### config.mk
export PLATFORM = ihp-sg13g2
export DESIGN_NAME = fetch_ctrl
export DESIGN_NICKNAME = d
export VERILOG_FILES = /design/src/rtl/fetch_ctrl_pkg.sv /design/src/rtl/fetch_ctrl_perf.sv /design/src/rtl/fetch_ctrl.sv
export SDC_FILE = /design/constraint.sdc
export NUM_CORES = 1
export LEC_CHECK = 0
export BUFFER_PORTS_ARGS = -buffer_cell sg13g2_buf_2
export CORE_UTILIZATION = 59
export CTS_CLUSTER_DIAMETER = 150
export DETAILED_ROUTE_END_ITERATION = 6
export GPL_ROUTABILITY_DRIVEN = 0
export PLACE_DENSITY = 0.9
export SYNTH_ARGS = -nofsm -noshare
export SYNTH_HDL_FRONTEND = slang
export SYNTH_SLANG_ARGS = --single-unit
### constraint.sdc
create_clock -name clk -period 2.2 [get_ports clk]
set_input_delay 0.11 -clock clk [delete_from_list [all_inputs] [get_ports clk]]
set_output_delay 0.11 -clock clk [all_outputs]
set_load 0.01 [all_outputs]
### src/rtl/fetch_ctrl_pkg.sv
// Shared encodings for the fetch sequencer: PC control codes, FSM state codes
// and default widths.
package fetch_ctrl_pkg;

    localparam int ADDR_W_DEF = 64;
    localparam int CTRL_W_DEF = 2;
    localparam int PERF_W_DEF = 32;

    // Codes understood by the PC register.
    typedef enum logic [1:0] {
        CTRL_STATE_DEFAULT = 2'b00,
        CTRL_STATE_BLOCK   = 2'b01,
        CTRL_STATE_BRANCH  = 2'b10
    } ctrl_state_e;

    typedef enum logic [1:0] {
        FETCH_CTRL_RUN  = 2'b00,
        FETCH_CTRL_WAIT = 2'b01,
        FETCH_CTRL_KILL = 2'b10
    } fetch_state_e;

    function automatic logic is_redirect(input logic trap, input logic branch);
        return trap | branch;
    endfunction

endpackage

### src/rtl/fetch_ctrl_perf.sv
// Saturating event counter for the fetch sequencer's performance monitors.
// Holds at all-ones instead of wrapping; clears on synchronous reset.
module fetch_ctrl_perf #(
    parameter int PERF_W = 32
) (
    input  logic              clk,
    input  logic              rst,
    input  logic              inc,
    output logic [PERF_W-1:0] count
);

    // NOTE: state is only ever written with <= inside always_ff so every
    // register samples its inputs at the same edge, independent of block order.
    always_ff @(posedge clk) begin
        if (rst) begin
            count <= '0;
        end else if (inc && (count != {PERF_W{1'b1}})) begin
            count <= count + 1'b1;
        end
    end

endmodule

### src/rtl/fetch_ctrl.sv
// Fetch front-end sequencer: arbitrates trap/branch redirects against stall and
// tracks the single outstanding icache fetch. Optional FETCH_CTRL_PERF_EN adds counters.
module fetch_ctrl
    import fetch_ctrl_pkg::*;
#(
    parameter int ADDR_W = ADDR_W_DEF,
    parameter int CTRL_W = CTRL_W_DEF,
    parameter int PERF_W = PERF_W_DEF
) (
    input  logic              clk,
    input  logic              rst,
    input  logic              trap_req_i,
    input  logic [ADDR_W-1:0] trap_target_i,
    input  logic              branch_req_i,
    input  logic [ADDR_W-1:0] branch_target_i,
    input  logic              stall_req_i,
    input  logic              icache_req_valid_i,
    input  logic              icache_req_ready_i,
    input  logic              icache_resp_valid_i,
    output logic [CTRL_W-1:0] ctrl_signal_o,
    output logic [ADDR_W-1:0] pc_new_o,
    output logic              flush_o,
    output logic              resp_discard_o,
    output logic [PERF_W-1:0] perf_stall_o,
    output logic [PERF_W-1:0] perf_redirect_o,
    output logic [PERF_W-1:0] perf_discard_o
);

    fetch_state_e      state, state_next;
    logic [ADDR_W-1:0] pend_tgt, pend_tgt_next;
    logic              pend_trap, pend_trap_next;

    ctrl_state_e       ctrl;
    logic [ADDR_W-1:0] pc_new;
    logic              flush, discard;

    logic              accept, redir, resp;
    logic [ADDR_W-1:0] tgt;

    assign accept = icache_req_valid_i & icache_req_ready_i;
    assign redir  = is_redirect(trap_req_i, branch_req_i);
    assign resp   = icache_resp_valid_i;
    assign tgt    = trap_req_i ? trap_target_i : branch_target_i;

    // NOTE: every signal written here gets a default first so no path through
    // the case/if tree leaves it unassigned and infers a latch.
    always_comb begin
        state_next     = state;
        pend_tgt_next  = pend_tgt;
        pend_trap_next = pend_trap;
        ctrl           = CTRL_STATE_BLOCK;
        pc_new         = '0;
        flush          = 1'b0;
        discard        = 1'b0;

        if (!rst) begin
            case (state)
                FETCH_CTRL_RUN: begin
                    // A response with no fetch in flight is left over from before a reset.
                    if (resp && !accept) discard = 1'b1;

                    if (redir) begin
                        flush = 1'b1;
                        if (accept && !resp) begin
                            // Fetch just launched on the dead path: hold PC until it returns.
                            pend_tgt_next  = tgt;
                            pend_trap_next = trap_req_i;
                            state_next     = FETCH_CTRL_KILL;
                        end else begin
                            ctrl   = CTRL_STATE_BRANCH;
                            pc_new = tgt;
                            if (accept) discard = 1'b1;
                        end
                    end else if (accept && !resp) begin
                        state_next = FETCH_CTRL_WAIT;
                    end else if (!stall_req_i) begin
                        ctrl = CTRL_STATE_DEFAULT;
                    end
                end

                FETCH_CTRL_WAIT: begin
                    if (resp) begin
                        state_next = FETCH_CTRL_RUN;
                        if (redir) begin
                            ctrl    = CTRL_STATE_BRANCH;
                            pc_new  = tgt;
                            flush   = 1'b1;
                            discard = 1'b1;
                        end else if (!stall_req_i) begin
                            ctrl = CTRL_STATE_DEFAULT;
                        end
                    end else if (redir) begin
                        flush          = 1'b1;
                        pend_tgt_next  = tgt;
                        pend_trap_next = trap_req_i;
                        state_next     = FETCH_CTRL_KILL;
                    end
                end

                FETCH_CTRL_KILL: begin
                    // Only a trap can displace the pending redirect; branches are stale here.
                    if (trap_req_i) begin
                        pend_tgt_next  = trap_target_i;
                        pend_trap_next = 1'b1;
                    end
                    if (resp) begin
                        ctrl       = CTRL_STATE_BRANCH;
                        pc_new     = trap_req_i ? trap_target_i : pend_tgt;
                        discard    = 1'b1;
                        state_next = FETCH_CTRL_RUN;
                    end
                end

                default: state_next = FETCH_CTRL_RUN;
            endcase
        end
    end

    always_ff @(posedge clk) begin
        if (rst) begin
            state     <= FETCH_CTRL_RUN;
            pend_tgt  <= '0;
            pend_trap <= 1'b0;
        end else begin
            state     <= state_next;
            pend_tgt  <= pend_tgt_next;
            pend_trap <= pend_trap_next;
        end
    end

    // A trap-sourced pending target must survive a quiet KILL cycle untouched.
    assert property (@(posedge clk) disable iff (rst)
        (state == FETCH_CTRL_KILL && pend_trap && !trap_req_i && !resp)
        |=> (pend_trap && pend_tgt == $past(pend_tgt)));

    assign ctrl_signal_o  = CTRL_W'(ctrl);
    assign pc_new_o       = pc_new;
    assign flush_o        = flush;
    assign resp_discard_o = discard;

`ifdef FETCH_CTRL_PERF_EN
    fetch_ctrl_perf #(.PERF_W(PERF_W)) u_perf_stall (
        .clk   (clk),
        .rst   (rst),
        .inc   (ctrl == CTRL_STATE_BLOCK),
        .count (perf_stall_o)
    );

    fetch_ctrl_perf #(.PERF_W(PERF_W)) u_perf_redirect (
        .clk   (clk),
        .rst   (rst),
        .inc   (ctrl == CTRL_STATE_BRANCH),
        .count (perf_redirect_o)
    );

    fetch_ctrl_perf #(.PERF_W(PERF_W)) u_perf_discard (
        .clk   (clk),
        .rst   (rst),
        .inc   (discard),
        .count (perf_discard_o)
    );
`else
    assign perf_stall_o    = '0;
    assign perf_redirect_o = '0;
    assign perf_discard_o  = '0;
`endif

endmodule

### After elaboration in Yosys (flattened, before gate mapping)

Index checks and enable logic that the tools add are counted.

| operators by class | value |
|---|---|
| equality and inequality tests | 8 |
| muxes and demuxes | 41 |
| bitwise operators | 2 |
| reduce and logical (&&, ||, !) cells | 9 |

Operators with widths:

| kind | number |
|---|---|
| 64-bit two-way mux | 12 |
| 64-bit case mux with 3 select lines | 2 |
| 2-bit two-way mux | 12 |
| 1-bit two-way mux | 12 |
| 2-bit case mux with 3 select lines | 2 |
| 2-bit != test, second input constant | 5 |
| 5-bit AND reduction | 1 |
| 3-bit != test, second input constant | 1 |
| 1-bit case mux with 3 select lines | 1 |
| 3-bit AND reduction | 1 |
| 3-bit nonzero test | 1 |
| 2-bit by 1-bit equality test with 1-bit output, second input constant | 1 |
| 2-bit equality test, second input constant | 1 |
| 1-bit logical AND | 2 |
| 1-bit logical NOT | 2 |
| 2-bit logical NOT | 1 |
| 2-bit OR reduction | 1 |
| 1-bit bitwise AND | 1 |
| 1-bit OR | 1 |

| word-level totals | value |
|---|---|
| register bits | 66 |
| input port bits | 136 |
| output and inout bits | 164 |
| logic and storage cells | 62 |

### Depth between registers and ports, before layout

Gate-level depths: netlist (run 1).

| logic depth | value |
|---|---|
| depth after elaboration | 9 |
| depth in mapped cells | 8 |
| mapped depth without buffers | 4 |

### Worst setup path after synthesis (run 1)

Ideal clock, no wire load.

| timing path | value |
|---|---|
| path kind | reg2reg |
| from | reg state[1] |
| to | reg pend_tgt[34] |
| library setup time | 0.119 ns |
| arrival | 0.900 ns |
| required time | 2.081 ns |
| setup slack | 1.181 ns |
| stages on the path, launching flop included | 8 |
| path buffers | 3 |
| period minus slack after synthesis | 1.019 ns |
| path through | dfrbpq_1 buf_16 nor2b_2 buf_16 buf_16 nor3_2 nor4_2 mux2_1 |

| on the way | value |
|---|---|
| word-level cells in the longest chain between the ends | 3 |
| elaborated cells on any way between the ends | 10 |
| classes of those cells | eq/ne: 6; mux: 1; reduce/logical: 3 |

Ends and longest elaborated chain:

| item | line | RTL |
|---|---|---|
| start, declared | fetch_ctrl.sv:29 | `fetch_state_e state, state_next;` |
| start signal, assigned | fetch_ctrl.sv:125 | `state <= state_next;` |
| 2-bit by 1-bit equality test with 1-bit output (tied with other cells) | fetch_ctrl.sv:57 | `case (state)` |
| 2-bit != test (no source line) or 3-bit nonzero test (tied branches) | n/a |  |
| 5-bit AND reduction (no source line) | n/a |  |
| end signal, assigned | fetch_ctrl.sv:126 | `pend_tgt <= pend_tgt_next;` |
| end, declared | fetch_ctrl.sv:30 | `logic [ADDR_W-1:0] pend_tgt, pend_tgt_next;` |

Parallel ways exist; a longest one is shown, timed or not.
A chain may end at the register's enable or synchronous reset.

### Final worst setup path (run 1)

| timing path | value |
|---|---|
| from | reg state[1] |
| to | out pc_new_o[35] |

| on the way | value |
|---|---|
| word-level cells in the longest chain between the ends | 3 |
| elaborated cells on any way between the ends | 5 |
| classes of those cells | eq/ne: 2; mux: 2; reduce/logical: 1 |

Ends and longest elaborated chain:

| item | line | RTL |
|---|---|---|
| 2-bit equality test (tied with other cells) | fetch_ctrl.sv:57 |  |
| 64-bit case mux with 3 select lines (*) | fetch_ctrl.sv:57 |  |
| 64-bit two-way mux (*) | fetch_ctrl.sv:56 | `if (!rst) begin` |
| end, declared | fetch_ctrl.sv:21 | `output logic [ADDR_W-1:0] pc_new_o,` |

Mark *: on every way between the ends. The rest lies on a longest branch, timed or not.

==> metrics, run 1 <==
P_sw 0.921 mW; die height between 150 and 200 um; Layout area overhead 16.4%; Routed wire per std cell 23.8 um; root buf cell buf_8; number of antenna violations at the first check in global routing 0; Antenna diodes 0; most common cell in the netlist nor2b_1; max-slew violations 0; postcts setup bufs 0; nets@finish roughly 1500; Synth Area per Inst 14.6 um2; Syn Inst Count 988; Comb pwr share 20.3%; Peak Freq 535 MHz; Num CTS Buffers 17; grt ovf 0; TritonCTS Sinks 66; worst-margin pin slew 272 ps; leakage power 555 nW; drt drc 0; worst-path cell chain nand2b_1, nor2_1, buf_1, buf_1, buf_1, nand2_1, o21ai_1, buf_2; crit path kind reg2out; register area share after synthesis 22.4%; CP Launch Type register; hold depth 3; fraction of power spent switching nets 22.2%; CTS Hold Bufs 0; final wirelength 31.7 mm; worst skew pair latency roughly 290 ps; Ys Warns 1; DP HPWL 26.8 mm; Final Hold Viols 0; Tap Count 0; CTS tree done; Starting Density 59.8%; clock skew just under 5 ps; Synth area leader dfrbpq_1; Port Buffers 203; dpl cells 1300; Max-Cap Viols 0; vias in the first global route 7442; Vias 7272; max-fanout violation count 1; FP Rows 41; setup violators final 0; Final min period about 1900 ps; status finished with violations; H-tree depth 4; Arr. time, crit path between 1500 and 2000 ps; Vias per Instance 5.46; most used flip-flop cell after synthesis dfrbpq_1; 1st-pass router iterations 5; Seq pwr share 42.1%; total global-route track usage between 10% and 20%; Post-Syn Area 0.0144 mm2; final setup TNS 0 ps; failing checks max-fanout violations; power per cell area 247 mW/mm2; first-pass GRT wire length around 49 mm; Reg2Reg Depth 7; count of cell types in the netlist 28; RSZ-0062 raised after global routing false; Longest Clk Path Bufs 2; share of layout cells above drive strength 1 24.7%; drt initial violations around 400; post_cts resized 0; area share of the largest cell type after synthesis 22.4%; Worst Hold Class in2reg; Internal Power approximately 3.2 mW; die footprint 0.0367 mm2; Clk pwr share a little under two fifths; Crit path largest cell delay 260 ps; hold slack 56.3 ps; Core Region 0.0242 mm2; element type at the critical path end output pin; clock-pin slew on the worst setup and hold paths 30 ps; Top-Level Pins 300; Layout Cells excl Fill 1331; fin crit share between 80% and 90%; slowest CP cell dfrbpq_1; Crit Path Max Fanout 8; #FFs+latches synth 66; Peak VDD IR ~7.9 mV; Required @ worst endpoint 2090 ps; largest net degree at the start of global routing 17; Area contributors post-synth dfrbpq_1 (22%), mux2_1 (16%), nor2b_1 (12%); fill count 1232; max_slew headroom 89.2%; Routed Antenna Nets 0; crit-path most repeated cell buf_1; top cells by instance count after synthesis nor2b_1 (192), mux2_1 (128), buf_1 (125); Die Width 191 um
-- per-layer routing --
metal	vias to the layer above	GRT usage [%]	routed length (um)
Metal1	3893	-	-
Metal3	169	16.5	13100
Metal2	3210	29.5	17600
Metal5	-	0	0
Metal4	0	0.219	995
-- critical path: cells and delay by family, from the launching register on --
kind | cells | cell delay, ps
AO/OA/AOI/OAI | 1 | 50
flip-flops | 1 | 260
buffers and inverters | 4 | 710
AND/OR/NAND/NOR | 3 | 440
-- registers in the layout (all words and copies together) (netlist names) --
name	flops
state	2
pend_tgt	64
-- worst paths after layout --
kind	start	to	slack (ps)
setup / recovery	state[1]$_SDFFE_PP0P_	pc_new_o[35]	330
hold / removal	branch_req_i	state[0]$_SDFFE_PP0P_	60
setup reg to reg	state[1]$_SDFFE_PP0P_	pend_tgt[62]$_SDFFE_PP0P_	640
hold reg to reg	pend_tgt[10]$_SDFFE_PP0P_	pend_tgt[10]$_SDFFE_PP0P_	400
-- cells in the final DEF (no fill, tap or decap), types with 5 or more instances in the layout --
cell,count
nor4_1,14
buf_1,136
nor2b_1,192
mux2_1,128
nand2b_1,5
o21ai_1,66
nor3_1,79
a21oi_1,68
nor3_2,51
inv_1,15
buf_2,206
tielo,96
dfrbpq_1,66
buf_16,16
tiehi,66
nor4_2,50
nand2_1,65
-- layout make-up --
type                       instances  area [um2]  share of cell area [%]
inverter                           1        5.44                  0.0324
tie                              162        1180                    6.99
clock inverter                    14        76.2                   0.453
timing repair buffer             343        2870                    17.1
clock buffer                      17         749                    4.46
sequential                        66        3230                    19.2
multi-input combinational        728        8700                    51.8
-- power groups by stage --
stage          Sequential, mW  Clock (mW)  Combinational (mW)
2_1_floorplan            1.75           0               0.692
3_3_place_gp             1.76           0               0.806
3_5_place_dp             1.76           0               0.824
4_1_cts                  1.75        1.59               0.829
5_1_grt                  1.76        1.64               0.917
6_report                 1.75        1.56               0.843
-- logic make-up (layout without fill, tap and decap cells) --
kind of cell    Yosys count  in the layout  synth area share, %
flops                    66             66                 22.4
other cells               2            162                0.100
mux                     128            128                 16.1
buf+inv                 192            375                 17.3
simple gates            466            466                 35.7
compound gates          134            134                 8.41
-- per-stage QoR --
stage	instance area, um2	power (mW)	setup WS (ps)	utilization [%]
final	16800	4.16	332	69.5
after global routing	16800	4.31	133	69.5
after CTS	16800	4.17	320	69.5
after detailed placement	16000	2.59	644	66.1
after global placement	16000	2.57	742	66.1
after floorplan	15600	2.44	1180	-
Power figures use the tool's default switching activity.
==> run 2: changes to the inputs <==
--- a/config.mk
+++ b/config.mk
@@ -6,11 +6,11 @@
 export NUM_CORES = 1
 export LEC_CHECK = 0
 export BUFFER_PORTS_ARGS = -buffer_cell sg13g2_buf_2
-export CORE_UTILIZATION = 59
+export CORE_UTILIZATION = 49
 export CTS_CLUSTER_DIAMETER = 150
 export DETAILED_ROUTE_END_ITERATION = 6
 export GPL_ROUTABILITY_DRIVEN = 0
-export PLACE_DENSITY = 0.9
+export PLACE_DENSITY = 0.79
 export SYNTH_ARGS = -nofsm -noshare
 export SYNTH_HDL_FRONTEND = slang
 export SYNTH_SLANG_ARGS = --single-unit
==> constraint.sdc (replaced) <==
create_clock -name clk -period 1.54 [get_ports clk]
set_input_delay 0.077 -clock clk [delete_from_list [all_inputs] [get_ports clk]]
set_output_delay 0.077 -clock clk [all_outputs]
set_load 0.01 [all_outputs]
==> run 2 against run 1 <==
  * The run still ends with max-fanout violations unresolved
  * Clock skew hardly changed
  * First-iteration DRC count is 17% lower
  * Global-route usage is 1.5 points lower
  * Critical path type unchanged
  * Highest routed layer unchanged
  * Largest power group unchanged
  * Clock power is 43% higher
  * Sequential cell count stayed put
  * Count of clock-buffer cells in the layout stayed put
  * Hold slack worse by 16 ps
  * Largest cell class unchanged
  * Die area is 17% higher
  * Utilization is 11 points lower
==> metrics, run 2 (synthesis gave the netlist of run 1 again) <==
Clk pwr share 37.4% (-0.2 points); slowest CP cell dfrbpq_1; first-pass GRT wire length 49.3 mm (+1.0%); nets@finish 1475 (+1.4%); max_slew headroom 90.7% (+1.5 points); max reg flops 64 (unchanged); Die Width 207 um (+8.0%); drt initial violations 327 (-17%); P_sw 1.32 mW (+43%); Seq pwr share 41.9% (-0.2 points); Metal4 WL 645 um (-35%); Longest Clk Path Bufs 2 (unchanged); worst-path cell chain a21oi_1, nor2_1, nand2b_2, buf_4, buf_4, buf_4, o21ai_1, buf_2; FP Rows 45 (+9.8%); Port Buffers 203 (unchanged); fin crit share 94.4%; Peak VDD IR 3.83 mV (-51%); biggest regs pend_tgt (64), state (2); hold depth 3 (unchanged); Routed Antenna Nets 0 (unchanged); wl on Metal2 17.8 mm (+0.87%); vias in the first global route 7509 (+0.90%); failing checks max-fanout violations; Routed wire per std cell 23.9 um (+0.21%); die footprint 0.0427 mm2 (+17%); CP Launch Type register; post-route cell area 0.0172 mm2 (+2.1%); Starting Density 49.6% (-10 points); setup violators final 0 (unchanged); register bank with the most flops pend_tgt; TritonCTS Sinks 66 (unchanged); Crit path largest cell delay 220 ps (-40 ps); grt ovf 0 (unchanged); CTS tree done; Top-Level Pins 300 (unchanged); clock skew 5.42 ps (+0.446 ps); Vias 7219 (-0.73%); Worst Hold Class in2reg; Arr. time, crit path 1380 ps (-380 ps); crit path kind reg2out; DP HPWL 27.0 mm (+0.99%); pre-CTS WS 257 ps (-388 ps); Cell Area, Placed 0.0162 mm2 (+1.6%); power per cell area 348 mW/mm2 (+41%); Vias per Instance 5.34 (-2.2%); final setup TNS 0 ps (unchanged); Core Region 0.0291 mm2 (+21%); Power Total 5.98 mW (+44%); commonest non-fill, non-tap cell in the layout buf_2; total global-route track usage 9.72% (-1.5 points); Metal3 Wirelength 13.8 mm (+5.7%); worst skew pair latency 290 ps (about the same); element type at the critical path end output pin; Final Hold Viols 0 (unchanged); Comb pwr share 20.8% (+0.5 points); clock-pin slew on the worst setup and hold paths 30 ps (about the same); number of antenna violations at the first check in global routing 0 (unchanged); largest net degree at the start of global routing 17 (unchanged); fraction of power spent switching nets 22.1% (-0.10 points); drt drc 0 (unchanged); H-tree depth 4 (unchanged); final wirelength 32.3 mm (+1.7%); hold slack 40.4 ps (-15.9 ps); Internal Power 4.66 mW (+44%); max-fanout violation count 1 (unchanged); Num CTS Buffers 17 (unchanged); Final min period 1450 ps; Reg2Reg Depth 8 (+1); Crit Path Max Fanout 8 (unchanged); die height 207 um (+8.0%); leakage power 845 nW (+52%); Max-Cap Viols 0 (unchanged); Peak Freq 688 MHz; most frequent cells in the layout buf_2 (226), nor2b_1 (192), mux2_1 (128); share of layout cells above drive strength 1 26.9% (+2.2 points); Required @ worst endpoint 1460 ps (-630 ps); root buf cell buf_8; max-slew violations 0 (unchanged); 1st-pass router iterations 4 (-1); Layout area overhead 18.8%; worst-margin pin slew 233 ps (-38.5 ps); crit-path most repeated cell buf_4; Antenna diodes 0 (unchanged); status finished with violations; Worst Slack Setup Final 85.9 ps (-246 ps); Tap Count 0 (unchanged)
-- run 2: critical path, delay by kind of cell (launching register included) --
family / cells / cell delay (ps)
buf+inv: 4 / 450
simple gates: 2 / 260
flops: 1 / 220
compound gates: 2 / 150
-- run 2: worst paths after layout --
check,startpoint,end,slack [ps]
worst min register to register,pend_tgt[37]$_SDFFE_PP0P_,pend_tgt[37]$_SDFFE_PP0P_,390
worst max-delay path,state[0]$_SDFFE_PP0P_,pc_new_o[29],90
worst min-delay path,icache_resp_valid_i,state[1]$_SDFFE_PP0P_,40
worst max register to register,state[0]$_SDFFE_PP0P_,pend_tgt[19]$_SDFFE_PP0P_,230
-- run 2: repair_timing --
item                       CTS  global route
resized for setup            2            10
hold buffers                 1             0
hold endpoints to repair     1             0
setup buffers                3             2
setup endpoints to repair   23            40
-- run 2: routing by layer --
layer / vias to the layer above / track usage (%) / share of wire (%)
Metal5: - / 0 / 0
Metal4: 0 / 0 / 2.0
Metal3: 118 / 15.0 / 43
Metal2: 3168 / 24.9 / 55
Metal1: 3933 / - / -
-- run 2: power by group through the flow --
stage | clock (mW) | combinational [mW] | sequential [mW]
detailed placement | 0 | 1.21 | 2.52
global placement | 0 | 1.19 | 2.52
finish | 2.23 | 1.24 | 2.50
CTS | 2.27 | 1.22 | 2.50
floorplan | 0 | 0.988 | 2.50
global route | 2.34 | 1.35 | 2.51
-- run 2: through the flow --
stage / util, % / cells
after floorplan: - / 1148
after global placement: 55.7 / 1314
after detailed placement: 55.7 / 1314
after CTS: 58.7 / 1349
after global routing: 58.9 / 1351
final: 58.9 / 1351
-- run 2: layout make-up --
type,instances,area [um2]
fillers,1629,12000
multi-input cells,728,8700
flip-flops and latches,66,3240
repair buffers,363,3220
tie cells,162,1180
clock buffers,17,749
clock inverters,14,76.2
inverters,1,5.44
==> run 3: changes to the inputs <==
--- a/config.mk
+++ b/config.mk
@@ -10,7 +10,7 @@
 export CTS_CLUSTER_DIAMETER = 150
 export DETAILED_ROUTE_END_ITERATION = 6
 export GPL_ROUTABILITY_DRIVEN = 0
-export PLACE_DENSITY = 0.79
+export PLACE_DENSITY_LB_ADDON = 0.15
 export SYNTH_ARGS = -nofsm -noshare
 export SYNTH_HDL_FRONTEND = slang
 export SYNTH_SLANG_ARGS = --single-unit
==> run 3 against run 2 <==
  * The run still ends with max-fanout violations unresolved
  * Cell count decreased by 0.52%
  * Highest routed layer unchanged
  * Hold slack got worse by 13 ps
  * Critical path depth decreased by 1
  * Via count decreased by 2.3%
  * Largest cell class unchanged
==> metrics, run 3 (synthesis gave the netlist of run 1 again) <==
Tap Count 0 (unchanged); die footprint 0.0427 mm2 (unchanged); root buf cell buf_8; 1st-pass router iterations 4 (unchanged); element type at the critical path end output pin; most frequent cells in the layout buf_2 (219), nor2b_1 (192), mux2_1 (128); status finished with violations; max-slew violations 0 (unchanged); biggest regs pend_tgt (64), state (2); clock-pin slew on the worst setup and hold paths 30 ps (about the same); nets@finish 1468 (-0.47%); leakage power 829 nW (-1.9%); Starting Density 49.6% (unchanged); FF-to-FF Start state[1]$_SDFFE_PP0P_; register bank with the most flops pend_tgt; Peak Freq 697 MHz (+1.4%); RSZ-0062 raised after global routing true; drt initial violations 332 (+1.5%); fin crit share 93.2% (-1.3 points); CP startpoint state[0]$_SDFFE_PP0P_; first-pass GRT wire length 49.3 mm (about the same); setup violators final 0 (unchanged); Routed Antenna Nets 0 (unchanged); Finished Core Util 58.7% (-0.13 points); failing checks max-fanout violations; largest net degree at the start of global routing 17 (unchanged); H-tree depth 4 (unchanged); commonest non-fill, non-tap cell in the layout buf_2; Port Buffers 203 (unchanged); Num CTS Buffers 17 (unchanged); max reg flops 64 (unchanged); R2R Path End pend_tgt[1]$_SDFFE_PP0P_; grt ovf 0 (unchanged); Final min period 1430 ps (-19.5 ps); Top-Level Pins 300 (unchanged); Peak VDD IR 7.63 mV (+99%); Layout Cells excl Fill 1344 (-0.52%); Final Hold Viols 0 (unchanged); vias in the first global route 7626 (+1.6%); Core Region 0.0291 mm2 (unchanged); Worst Hold Class in2reg; drt drc 0 (unchanged); DP HPWL 27.1 mm (+0.19%); Crit Path Max Fanout 8 (unchanged); share of layout cells above drive strength 1 26.6% (-0.23 points); worst skew pair latency 300 ps (about the same); power per cell area 349 mW/mm2 (+0.14%); Required @ worst endpoint 1460 ps (about the same); R2R setup slack 290 ps (+60 ps); Longest Clk Path Bufs 2 (unchanged); Routed wire per std cell 24.0 um (+0.44%); worst-margin pin slew 250 ps (+16.3 ps); Reg2Reg Depth 6 (-2); CTS tree done; Die Width 207 um (unchanged); Vias per Instance 5.25 (-1.8%); final wirelength 32.2 mm (about the same); Antenna diodes 0 (unchanged); fill count 1708 (+4.8%); TritonCTS Sinks 66 (unchanged); Max-Cap Viols 0 (unchanged); Layout area overhead 18.5%; critical path capture point pc_new_o[63]; clock skew 4.58 ps (-0.838 ps); max_slew headroom 90.0% (-0.65 points); number of antenna violations at the first check in global routing 0 (unchanged); die height 207 um (unchanged); Vias 7054 (-2.3%); dpl cells 1311 (-0.23%); max-fanout violation count 1 (unchanged); FP Rows 45 (unchanged); CTS Hold Bufs 0 (-1); total global-route track usage 9.80% (+0.078 points); Arr. time, crit path 1360 ps (-20 ps); CP Launch Type register; crit path kind reg2out
## run 3: repair_timing
action | CTS | global route
setup buffers | 2 | 0
cloned | 0 | 0
endpoints found under the setup margin | 36 | 53
hold endpoints to repair | 0 | 0
resized for setup | 4 | 6
## run 3: metal layers
metal	global-route usage (%)	vias to the layer above	wire length (um)
Metal1	-	3920	-
Metal2	22.8	3091	16500
Metal3	16.9	43	15500
Metal4	0	0	296
Metal5	0	-	0
## run 3: area by class of cell
| type | instances | area [um2] | area share, % |
|---|---|---|---|
| multi-input cells | 728 | 8710 | 50.8 |
| tie cells | 162 | 1180 | 6.87 |
| repair buffers | 356 | 3180 | 18.5 |
| flip-flops and latches | 66 | 3240 | 18.9 |
| clock buffers | 17 | 749 | 4.38 |
| inverters | 1 | 5.44 | 0.0318 |
| clock inverters | 14 | 76.2 | 0.445 |
## run 3: worst min path at each step
| stage | depth (start not counted) | to | startpoint | slack (ps) |
|---|---|---|---|---|
| 4_1_cts | 3 | state[0]$_SDFFE_PP0P_ | branch_req_i | 1 |
| 3_5_place_dp | 3 | state[0]$_SDFFE_PP0P_ | branch_req_i | 320 |
| 2_1_floorplan | 2 | state[0]$_SDFFE_PP0P_ | branch_req_i | 210 |
| 6_report | 3 | state[0]$_SDFFE_PP0P_ | branch_req_i | 30 |
| 5_1_grt | 3 | state[1]$_SDFFE_PP0P_ | icache_resp_valid_i | 20 |
| 3_3_place_gp | 3 | state[0]$_SDFFE_PP0P_ | branch_req_i | 330 |
## run 3: worst max-delay path, stage by stage, from the launching register on
cell,delay [ps]
dfrbpq_1,200
nand2b_2,140
nor2_1,120
buf_4,170
buf_2,140
nand2_1,60
o21ai_1,80
buf_2,130
## run 3: through the flow
stage / hold WS, ps / power [mW] / setup slack [ps] / setup TNS [ps] / instance area, um2
3_5_place_dp: 324 / 3.74 / 239 / 0 / 16200
5_1_grt: 18.5 / 6.20 / -17.5 / -33.6 / 17100
6_report: 27.8 / 5.97 / 105 / 0 / 17100
4_1_cts: 0.988 / 5.99 / 1.33 / 0 / 17100
2_1_floorplan: 214 / 3.49 / 521 / 0 / 15600
3_3_place_gp: 333 / 3.72 / 269 / 0 / 16200
## run 3: where the power goes
group / internal (mW) / switching (mW) / total (mW)
registers: 2.45 / 0.0491 / 2.50
logic: 0.624 / 0.614 / 1.24
clock network: 1.58 / 0.651 / 2.23
total: 4.66 / 1.31 / 5.97
